File: src/rtl/game_flow_controller.sv
// Game-state sequencer: start, play, hit-flash, game over, win and a timed restart
// that pulses the synchronous game reset for RESTART_CYCLES clocks.
module game_flow_controller #(
  parameter int HIT_FRAMES     = 60,
  parameter int BLINK_FRAMES   = 8,
  parameter int RESTART_CYCLES = 16
) (
  input  logic       clk,
  input  logic       resetN,
  input  logic       startOfFrame,
  input  logic       keyStart,
  input  logic       lost,
  input  logic [1:0] playerHealth,
  input  logic       aliensAllDead,
  output logic [2:0] gameState,
  output logic       playing,
  output logic       playerVisible,
  output logic       showGameOver,
  output logic       showWin,
  output logic       gameResetN
);

  localparam int FW = $clog2(HIT_FRAMES + 1);
  localparam int CW = $clog2(RESTART_CYCLES + 1);

  typedef enum logic [2:0] {
    IDLE      = 3'd0,
    PLAYING   = 3'd1,
    HIT       = 3'd2,
    GAME_OVER = 3'd3,
    WIN       = 3'd4,
    RESTART   = 3'd5
  } state_t;

  state_t          state, stateNext;
  logic [FW-1:0]   frameCnt, frameNext, frameInc;
  logic [CW-1:0]   cycCnt, cycNext;
  logic            visible, visibleNext;
  logic            keyPrev;
  logic [1:0]      healthPrev;
  logic            keyPulse;
  logic            healthDrop;

  assign keyPulse   = keyStart & ~keyPrev;
  assign healthDrop = (playerHealth < healthPrev);
  assign frameInc   = frameCnt + FW'(1);

  always_ff @(posedge clk or negedge resetN) begin
    if (!resetN) begin
      state      <= IDLE;
      frameCnt   <= '0;
      cycCnt     <= '0;
      visible    <= 1'b1;
      keyPrev    <= 1'b0;
      healthPrev <= 2'd3;
    end else begin
      state    <= stateNext;
      frameCnt <= frameNext;
      cycCnt   <= cycNext;
      visible  <= visibleNext;
      keyPrev  <= keyStart;
      // Health refills while the game blocks are held in reset; that must not look like a drop.
      healthPrev <= (state == RESTART) ? 2'd3 : playerHealth;
    end
  end

  always_comb begin
    stateNext   = state;
    frameNext   = frameCnt;
    cycNext     = cycCnt;
    visibleNext = 1'b1;
    case (state)
      IDLE: begin
        if (keyPulse) stateNext = PLAYING;
      end
      PLAYING: begin
        if (lost) begin
          stateNext = GAME_OVER;
        end else if (aliensAllDead) begin
          stateNext = WIN;
        end else if (healthDrop && (playerHealth != 2'd0)) begin
          stateNext   = HIT;
          frameNext   = '0;
          visibleNext = 1'b0;
        end
      end
      HIT: begin
        visibleNext = visible;
        if (lost) begin
          stateNext   = GAME_OVER;
          visibleNext = 1'b1;
        end else if (startOfFrame) begin
          if (frameCnt >= FW'(HIT_FRAMES - 1)) begin
            stateNext   = PLAYING;
            visibleNext = 1'b1;
          end else begin
            frameNext = frameInc;
            // Blink on every BLINK_FRAMES-th frame boundary of the flash.
            if ((frameInc % FW'(BLINK_FRAMES)) == '0) visibleNext = ~visible;
          end
        end
      end
      GAME_OVER, WIN: begin
        if (keyPulse) begin
          stateNext = RESTART;
          cycNext   = '0;
        end
      end
      RESTART: begin
        if (cycCnt >= CW'(RESTART_CYCLES - 1)) stateNext = IDLE;
        else                                   cycNext   = cycCnt + CW'(1);
      end
      default: stateNext = IDLE;
    endcase
  end

  assign gameState     = state;
  assign playing       = (state == PLAYING);
  assign playerVisible = visible;
  assign showGameOver  = (state == GAME_OVER);
  assign showWin       = (state == WIN);
  assign gameResetN    = (state != RESTART);

endmodule

File: config.mk
export PLATFORM = asap7
export DESIGN_NAME = game_flow_controller
export DESIGN_NICKNAME = d
export VERILOG_FILES = /design/src/rtl/game_flow_controller.sv
export SDC_FILE = /design/constraint.sdc
export NUM_CORES = 1
export LEC_CHECK = 0
export ABC_CLOCK_PERIOD_IN_PS = 480
export BUFFER_PORTS_ARGS = -buffer_cell BUFx2_ASAP7_75t_R
export CAP_MARGIN = 20
export CORE_ASPECT_RATIO = 0.9
export CORE_UTILIZATION = 55
export CORNER = TC
export CTS_BUF_LIST = BUFx4_ASAP7_75t_R
export CTS_CLUSTER_DIAMETER = 15
export DETAILED_ROUTE_END_ITERATION = 16
export MAX_ROUTING_LAYER = M5
export PLACE_DENSITY = 0.77
export SLEW_MARGIN = 25
export SYNTH_ARGS = -nofsm -noshare
export SYNTH_HDL_FRONTEND = slang
export SYNTH_SLANG_ARGS = --single-unit
export TNS_END_PERCENT = 5
File: constraint.sdc
# times in ps, capacitances in fF
create_clock -name clk -period 480 [get_ports clk]
set_input_delay 48 -clock clk [delete_from_list [all_inputs] [get_ports clk]]
set_output_delay 48 -clock clk [all_outputs]
set_load 0.5 [all_outputs]
==> impl_metrics.yaml, run 1 <==
global_routing:
  grt-ovfl-total: 0
  grt_pass1_vias: 1207
  grt_pass1_wl_um: 523
  grt_usage: 0.0899
  grt_max_degree: 19
final_layout:
  final_cell_mix: "DFFASRHQNx1 (18), TIEHIx1 (18), INVx1 (16), BUFx2 (16), AND2x2 (10)"
  antennaDiodeCount: 0
  multi_input_area_um2: 9.21
  final_util: 0.667
  fill_cells: 155
  fin_cells: 201
  area_growth_pct: 14.0
  post-route-cell-area_um2: 20.3
  nNetsFinal: 172
  drive_gt1_frac: 0.288
  regArea_um2: 6.82
clocking:
  cts_made_buffers: 3
  clk_path_buf_depth: 2
  cts_tree: "done"
  htreeDepth: 1
  clock_sinks: 18
  worstSkewPairLatency_ps: 51
  clk_pin_slew_ps: 22
  clock-root-buffer: "BUFx4"
  cts_setup_buffers: 0
die:
  die_w_um: 8.00
  die_h_um: 7.40
  die_area_um2: 59.3
  core-area_um2: 30.5
  io_pins: 16
  initial_utilization: 0.586
  rows: 19
status:
  status: "completed"
yosys:
  yosysWarnings: 1
  ys_seq_area_frac: 0.382
  synth_seq_cells: 18
  synth_area_um2: 17.8
  yosys.cell_types.count: 30
  synth_area_leader_cell: "DFFASRHQNx1"
  synth.top_cell.area_share: 0.382
  avgSynthCellArea_um2: 0.132
  netlist_instances: 135
  synth_area_leaders: "DFFASRHQNx1 (38%), OR4x1 (5.1%), AND2x2 (4.9%)"
timing:
  setup_slack_ps: 163
  setup_viol: 0
  period_share: 0.661
  finalClockSkew_ps: 2.71
  finalSetupTns_ps: 0
  fin_crit_ps: 317
  finalHoldViolations: 0
  rsz0062_at_grt: "false"
  timing.hold.ws_ps: 2.24
  max_freq_mhz: 3150
  maxSlewHeadroom: 0.730
  tightest_slew_ps: 86.5
  maxSlewViolCount: 0
critical_path:
  worstSetupPathType: "reg -> reg"
  cp.arrival_ps: 350
  ff2ff_setup_slack_ps: 163
  crit_fanout: 12
  r2r_cells: 5
  cp-start-kind: "register"
  worstReg2RegEnd: "frameCnt[5]$_DFFE_PN0P_"
  reg2reg_from: "gameState[1]$_DFFE_PN0P_"
  cp_data_required_time_ps: 512
  end_kind: "register"
  startpoint: "gameState[1]$_DFFE_PN0P_"
placed_design:
  dpl_cell_area_um2: 19.9
  place.gp.congestion: 0.519
  port_buffers: 15
  dp_cells: 196
  pre_cts_slack_ps: 163
  dpl.hpwl_um: 240
routing:
  m4_wirelength_um: 22
  vias_per_cell: 6.58
  vias: 1323
  detail-route-antenna-nets: 0
  dr.pass1.iters: 2
  wl_um: 311
  drc: 0
  wl_m2_um: 126
  wire_per_inst_um: 1.55
  drt_iter0_drc: 16
  m3_length_um: 153
power_and_ir_drop:
  power_mw: 0.203
  power_frac_seq: 0.361
  clkPwrFrac: 0.129
  p_leak_nw: 13.9
  intPower_mw: 0.115
  ir_drop_mv: 1.92
  combPwrFrac: 0.511
  power.density_mw_per_mm2: 9980
  netSwitchingPower_mw: 0.0880
  p_sw_frac: 0.434
run:
  cap_violations: 0
worst_hold_path:
  min_path_type: "in -> async"
==> flip-flops by register name, indices dropped and copies added (netlist names) <==
| register | count |
|---|---|
| frameCnt | 6 |
| cycCnt | 5 |
| gameState | 3 |
| healthPrev | 2 |
| keyPrev | 1 |
| playerVisible | 1 |
==> worst max-delay path, stage by stage, from the launching register on <==
cell,delay [ps]
DFFASRHQNx1,95
INVx3,26
AND3x1,62
AOI21x1,43
OR5x1,55
AOI22x1,16
==> layout make-up <==
class	instances	area share
Inverter	18	0.0430
Clock inverter	1	0.00287
Timing Repair Buffer	16	0.0573
Tie cell	18	0.0387
Tap cell	38	0.0545
Multi-Input combinational cell	89	0.453
Sequential cell	18	0.335
Clock buffer	3	0.0151
==> kinds of logic after synthesis <==
group	after synthesis	synth area share
simple gates	60	0.333
compound gates	29	0.184
buf+inv	27	0.0989
flops	18	0.382
other cells	1	0.00245
==> power by group through the flow <==
stage | combinational, mW | sequential, mW | clock (mW)
5_1_grt | 0.108 | 0.0743 | 0.0275
4_1_cts | 0.103 | 0.0730 | 0.0265
6_report | 0.104 | 0.0732 | 0.0261
3_3_place_gp | 0.102 | 0.0735 | 0
3_5_place_dp | 0.103 | 0.0740 | 0
2_1_floorplan | 0.108 | 0.0628 | 0
==> synth_stat cells, drive strengths merged <==
cell        n
BUF         9
TIEHI       1
OA211       1
NOR2        8
AOI22       2
AND4        3
OR4        10
NAND2       5
AND3        5
OA21        4
INV        18
OAI21       6
AND2       10
AND5        2
OR3         6
AO21        4
AO32        7
OR2         6
NOR3        2
OR5         3
DFFASRHQN  18
AOI21       5
==> timing repair <==
| action | in CTS | in global routing |
|---|---|---|
| resized for setup | 0 | 0 |
| hold buffers | 1 | 0 |
| endpoints found under the setup margin | 0 | 0 |
| hold endpoints to repair | 1 | 0 |
==> how the worst max path moves through the flow <==
stage,endpoint,depth (start not counted)
6_report,frameCnt[5]$_DFFE_PN0P_,5
5_1_grt,frameCnt[4]$_DFFE_PN0P_,5
4_1_cts,frameCnt[5]$_DFFE_PN0P_,5
3_5_place_dp,frameCnt[5]$_DFFE_PN0P_,5
3_3_place_gp,frameCnt[5]$_DFFE_PN0P_,5
2_1_floorplan,gameState[0]$_DFFE_PN0P_,6
==> metal layers <==
layer / up-vias / GRT usage / part of all wire
M7: - / - / 0
M6: 0 / - / 0
M5: 0 / 0.0242 / 0.026
M4: 13 / 0.0137 / 0.071
M3: 70 / 0.140 / 0.49
M2: 726 / 0.158 / 0.41
M1: 514 / - / -
(Power assumes the default switching activity.)
==> inputs of run 2 (changes only) <==
ABC_CLOCK_PERIOD_IN_PS = 260   (was 480)
CORE_UTILIZATION = 54   (was 55)
PLACE_DENSITY = 0.79   (was 0.77)
clock period = 260 ps   (was 480 ps; I/O delays follow)
==> run 2 against run 1 <==
The run now ends with negative setup slack unresolved; clock skew increased by 0.71 ps; routed wire length grew 18%; setup slack lost 160 ps; via count increased by 13%; flip-flop and latch count is the same; register-to-register slack got worse by 160 ps; critical path depth grew 1; cell area is 15% higher; power grew 120%; maximum frequency grew 22%; first-iteration DRC count up 110%; die area grew 1.4%; critical path type unchanged; critical endpoint is now frameCnt[2]$_DFFE_PN0P_.
==> impl_metrics.yaml, run 2 (same netlist as run 1, synthesis figures left out) <==
final_layout:
  post-route-cell-area_um2: 23.4
  multi_input_area_um2: 9.24
  largest_reg_flops: 6
  final_common_cell: "BUFx2"
  antennaDiodeCount: 0
  drive_gt1_frac: 0.423
  nNetsFinal: 205
  final_util: 0.761
  regArea_um2: 6.82
  area_growth_pct: 31.0
  largest-register: "frameCnt"
  final_cell_mix: "BUFx2 (23), BUFx3 (22), DFFASRHQNx1 (18), TIEHIx1 (18), INVx1 (15)"
  fill_cells: 151
routing:
  wire_per_inst_um: 1.57
  vias_per_cell: 6.36
  drt_iter0_drc: 33
  detail-route-antenna-nets: 0
  drc: 0
  dr.pass1.iters: 2
  wl_um: 367
  vias: 1489
timing:
  finalClockSkew_ps: 3.42
  max_freq_mhz: 3830
  rsz0062_at_grt: "true"
  maxSlewViolCount: 0
  maxSlewHeadroom: 0.788
  finalSetupTns_ps: -1.38
  timing.hold.ws_ps: 11.9
  finalHoldViolations: 0
  fin_crit_ps: 261
  setup_viol: 2
  tightest_slew_ps: 68.0
  setup_slack_ps: -0.983
  period_share: 1.00
placed_design:
  pre_cts_slack_ps: -5.00
  port_buffers: 15
  dpl_cell_area_um2: 22.0
  dpl.hpwl_um: 276
  place.gp.congestion: 0.541
worst_hold_path:
  min_from: "playerHealth[0]"
  min_path_type: "in -> reg"
die:
  io_pins: 16
  initial_utilization: 0.580
  die_h_um: 7.45
  die_w_um: 8.06
  die_area_um2: 60.1
  rows: 19
  core-area_um2: 30.7
clocking:
  cts_tree: "done"
  clock_sinks: 18
  clk_path_buf_depth: 2
  clk_pin_slew_ps: 23
  htreeDepth: 1
  worstSkewPairLatency_ps: 52
  clock-root-buffer: "BUFx4"
  cts_made_buffers: 3
critical_path:
  cp_data_required_time_ps: 294
  crit_fanout: 8
  end_kind: "register"
  path_cells: "BUFx6f > INVx6 > AND4x1 > AOI21x1 > NOR3x1 > AO32x1"
  ff2ff_setup_slack_ps: -1
  cp.arrival_ps: 295
  worstSetupPathType: "reg -> reg"
  max_stage_delay_ps: 72
  reg2reg_from: "gameState[0]$_DFFE_PN0P_"
  startpoint: "gameState[0]$_DFFE_PN0P_"
  cp-start-kind: "register"
  cp_slowest_cell: "DFFASRHQNx1"
power_and_ir_drop:
  intPower_mw: 0.260
  clkPwrFrac: 0.112
  p_sw_frac: 0.405
  netSwitchingPower_mw: 0.177
  ir_drop_mv: 3.85
  power.density_mw_per_mm2: 18700
  power_frac_seq: 0.259
  combPwrFrac: 0.629
  p_leak_nw: 19.2
global_routing:
  grt_pass1_wl_um: 616
  grt_usage: 0.101
  grt_pass1_vias: 1375
  grt_max_degree: 16
  grt-ovfl-total: 0
status:
  violations: "negative setup slack"
  status: "finished, violations left"
run:
  cap_violations: 0
-- run 2: changes by cell type in the layout (fill, tap and decap cells not counted), sizes merged --
cell and change:
BUF +33
-- run 2: path summary, 6_finish.rpt --
| check | to | cells after the start |
|---|---|---|
| min reg2reg | cycCnt[4]$_DFFE_PN0P_ | 1 |
| min in group asynchronous | healthPrev[0]$_DFF_PN1_ | 4 |
| max | frameCnt[2]$_DFFE_PN0P_ | 6 |
| max reg2reg | frameCnt[2]$_DFFE_PN0P_ | 6 |
| min | healthPrev[0]$_DFF_PN1_ | 4 |
| max in group asynchronous | frameCnt[3]$_DFFE_PN0P_ | 5 |
-- run 2: through the flow --
stage,power [mW],cells
2_1_floorplan,0.315,152
3_3_place_gp,0.372,218
3_5_place_dp,0.376,218
4_1_cts,0.428,231
5_1_grt,0.452,234
6_report,0.437,234
-- run 2: what timing repair did --
action                                  4_1_cts  5_1_grt
hold buffers                                  8        0
pin swaps                                     5        8
hold endpoints to repair                     21        0
endpoints found under the setup margin        6       12
setup buffers                                 1        3
gates resized for setup                       2        3
-- run 2: critical path, delay by kind of cell (launching register included) --
kind / cells / cell delay [ps]
flops: 1 / 72
simple gates: 2 / 71
compound gates: 2 / 60
buf+inv: 2 / 37
-- run 2: metal layers --
layer	part of all wire	vias up	wire length (µm)	global-route usage
M1	-	580	-	-
M5	0.022	0	8	0.0207
M4	0.076	11	28	0.0149
M7	0	-	0	-
M3	0.51	82	188	0.156
M2	0.39	816	142	0.186
M6	0	0	0	-
-- run 2: area by class of cell --
cell class                 count  area share
clock inverter                 1     0.00249
inverter                      18      0.0387
sequential                    18       0.292
tie                           18      0.0337
timing repair buffer          49       0.178
tap                           38      0.0474
multi-input combinational     89       0.395
clock buffer                   3      0.0131
-- run 2: power by group through the flow --
stage               registers, mW  logic (mW)  clock network (mW)
global route                0.114       0.286              0.0511
finish                      0.113       0.275              0.0487
global placement            0.114       0.258                   0
floorplan                   0.116       0.199                   0
detailed placement          0.115       0.261                   0
CTS                         0.113       0.266              0.0490
==> inputs of run 3 (changes only) <==
REMOVE_ABC_BUFFERS = 1   (was unset)
==> run 3 against run 2 <==
The flow now finishes without violations; flip-flop and latch count unchanged; largest power group unchanged; global-route usage fell by 0.45 points; highest routed layer unchanged; sequential share of layout area is 0.56 points higher; maximum frequency increased by 1.6%; routed wire length fell by 7.1%; critical path depth is 1 lower; hold slack gained 1.1 ps; largest cell class unchanged.
==> impl_metrics.yaml, run 3 (same netlist as run 1, synthesis figures left out) <==
status:
  status: "completed"
worst_hold_path:
  min_path_type: "in -> reg"
power_and_ir_drop:
  p_sw_frac: 0.403
  ir_drop_mv: 3.96
  intPower_mw: 0.251
  netSwitchingPower_mw: 0.169
  combPwrFrac: 0.627
  clkPwrFrac: 0.105
  power_mw: 0.420
  p_leak_nw: 18.5
  power.density_mw_per_mm2: 18300
  power_frac_seq: 0.269
run:
  cap_violations: 0
timing:
  tightest_slew_ps: 71.6
  setup_slack_ps: 3.18
  finalHoldViolations: 0
  max_freq_mhz: 3890
  rsz0062_at_grt: "true"
  setup_viol: 0
  finalClockSkew_ps: 2.53
  fin_crit_ps: 257
  period_share: 0.988
  maxSlewViolCount: 0
  maxSlewHeadroom: 0.776
placed_design:
  place.gp.congestion: 0.549
  port_buffers: 15
  pre_cts_slack_ps: -11.7
  dpl_cell_area_um2: 21.7
  dpl.hpwl_um: 262
critical_path:
  cp.arrival_ps: 231
  crit_fanout: 5
  worstSetupPathType: "reg -> out"
  end_kind: "output pin"
  cp_data_required_time_ps: 234
  cp-start-kind: "register"
routing:
  m4_wirelength_um: 32
  wl_m2_um: 141
  wire_per_inst_um: 1.48
  detail-route-antenna-nets: 0
  vias: 1438
  drc: 0
  dr.pass1.iters: 2
  m3_length_um: 161
  vias_per_cell: 6.25
  drt_iter0_drc: 38
  wl_um: 341
final_layout:
  fill_cells: 163
  largest-register: "frameCnt"
  post-route-cell-area_um2: 22.9
  largest_reg_flops: 6
  area_growth_pct: 28.6
  final_cell_mix: "BUFx2 (23), BUFx3 (21), DFFASRHQNx1 (18), TIEHIx1 (18), INVx1 (15)"
  drive_gt1_frac: 0.406
  final_common_cell: "BUFx2"
  nNetsFinal: 202
  antennaDiodeCount: 0
die:
  die_area_um2: 60.1
  die_h_um: 7.45
  core-area_um2: 30.7
  initial_utilization: 0.580
  die_w_um: 8.06
  rows: 19
  io_pins: 16
global_routing:
  grt_pass1_vias: 1345
  grt_max_degree: 16
  grt_pass1_wl_um: 589
  grt-ovfl-total: 0
  grt_usage: 0.0970
clocking:
  worstSkewPairLatency_ps: 50
  cts_tree: "done"
  clock_sinks: 18
  htreeDepth: 1
  cts_made_buffers: 3
  clk_pin_slew_ps: 19
  clk_path_buf_depth: 2
  clock-root-buffer: "BUFx4"
[run 3: changes by cell type in the layout (fill, tap and decap cells not counted), sizes merged]
cell / change
INV: -1
BUF: -3
[run 3: power by group through the flow]
stage | clock, mW | combinational [mW] | sequential, mW
2_1_floorplan | 0 | 0.157 | 0.132
3_3_place_gp | 0 | 0.241 | 0.118
3_5_place_dp | 0 | 0.244 | 0.119
4_1_cts | 0.0453 | 0.260 | 0.113
5_1_grt | 0.0469 | 0.275 | 0.114
6_report | 0.0439 | 0.263 | 0.113
[run 3: critical path: stages, from the launching register on]
cell,delay [ps]
DFFASRHQNx1,62
BUFx6f,25
BUFx3,20
OR3x1,30
BUFx3,23
BUFx2,19
[run 3: path summary, 6_finish.rpt]
check | start | to | slack (ps) | depth (start not counted)
worst min register to register | cycCnt[3]$_DFFE_PN0P_ | cycCnt[3]$_DFFE_PN0P_ | 59 | 1
min in group asynchronous | resetN | healthPrev[0]$_DFF_PN1_ | 15 | 4
worst min-delay path | keyStart | keyPrev$_DFF_PN0_ | 13 | 3
max in group asynchronous | resetN | frameCnt[5]$_DFFE_PN0P_ | 182 | 5
worst max register to register | frameCnt[4]$_DFFE_PN0P_ | frameCnt[2]$_DFFE_PN0P_ | 5 | 6
worst max-delay path | gameState[0]$_DFFE_PN0P_ | gameResetN | 3 | 5
[run 3: area by class of cell]
cell class                      count  area (µm²)  share of cell area
Sequential cell                    18        6.82               0.297
Tie cell                           18       0.787              0.0343
Timing Repair Buffer               46        3.81               0.166
Multi-Input combinational cell     89        9.23               0.402
Inverter                           18       0.889              0.0388
Tap cell                           38        1.11              0.0483
Clock buffer                        3       0.306              0.0133
[run 3: through the flow]
| stage | hold WS, ps | cells | TNS, ps | util |
|---|---|---|---|---|
| 6_report | 13.1 | 230 | 0 | 0.746 |
| 5_1_grt | 12.6 | 230 | -28.1 | 0.746 |
| 4_1_cts | 11.9 | 229 | -0.817 | 0.743 |
| 3_5_place_dp | 34.6 | 216 | -71.9 | 0.706 |
| 3_3_place_gp | 34.5 | 216 | -33.9 | 0.706 |
| 2_1_floorplan | -0.668 | 143 | -276 | - |
[run 3: what timing repair did]
item                                    4_1_cts  5_1_grt
hold buffers                                  8        0
setup buffers                                 2        1
hold endpoints to repair                     21        0
pin swaps                                     1        6
endpoints found under the setup margin       12       11
gates resized for setup                       1        1
[run 3: metal layers]
metal	part of all wire	vias up	GRT usage
M1	-	573	-
M2	0.41	773	0.190
M3	0.47	82	0.139
M4	0.094	10	0.0142
M5	0.018	0	0.0207
M6	0	0	-
M7	0	-	-
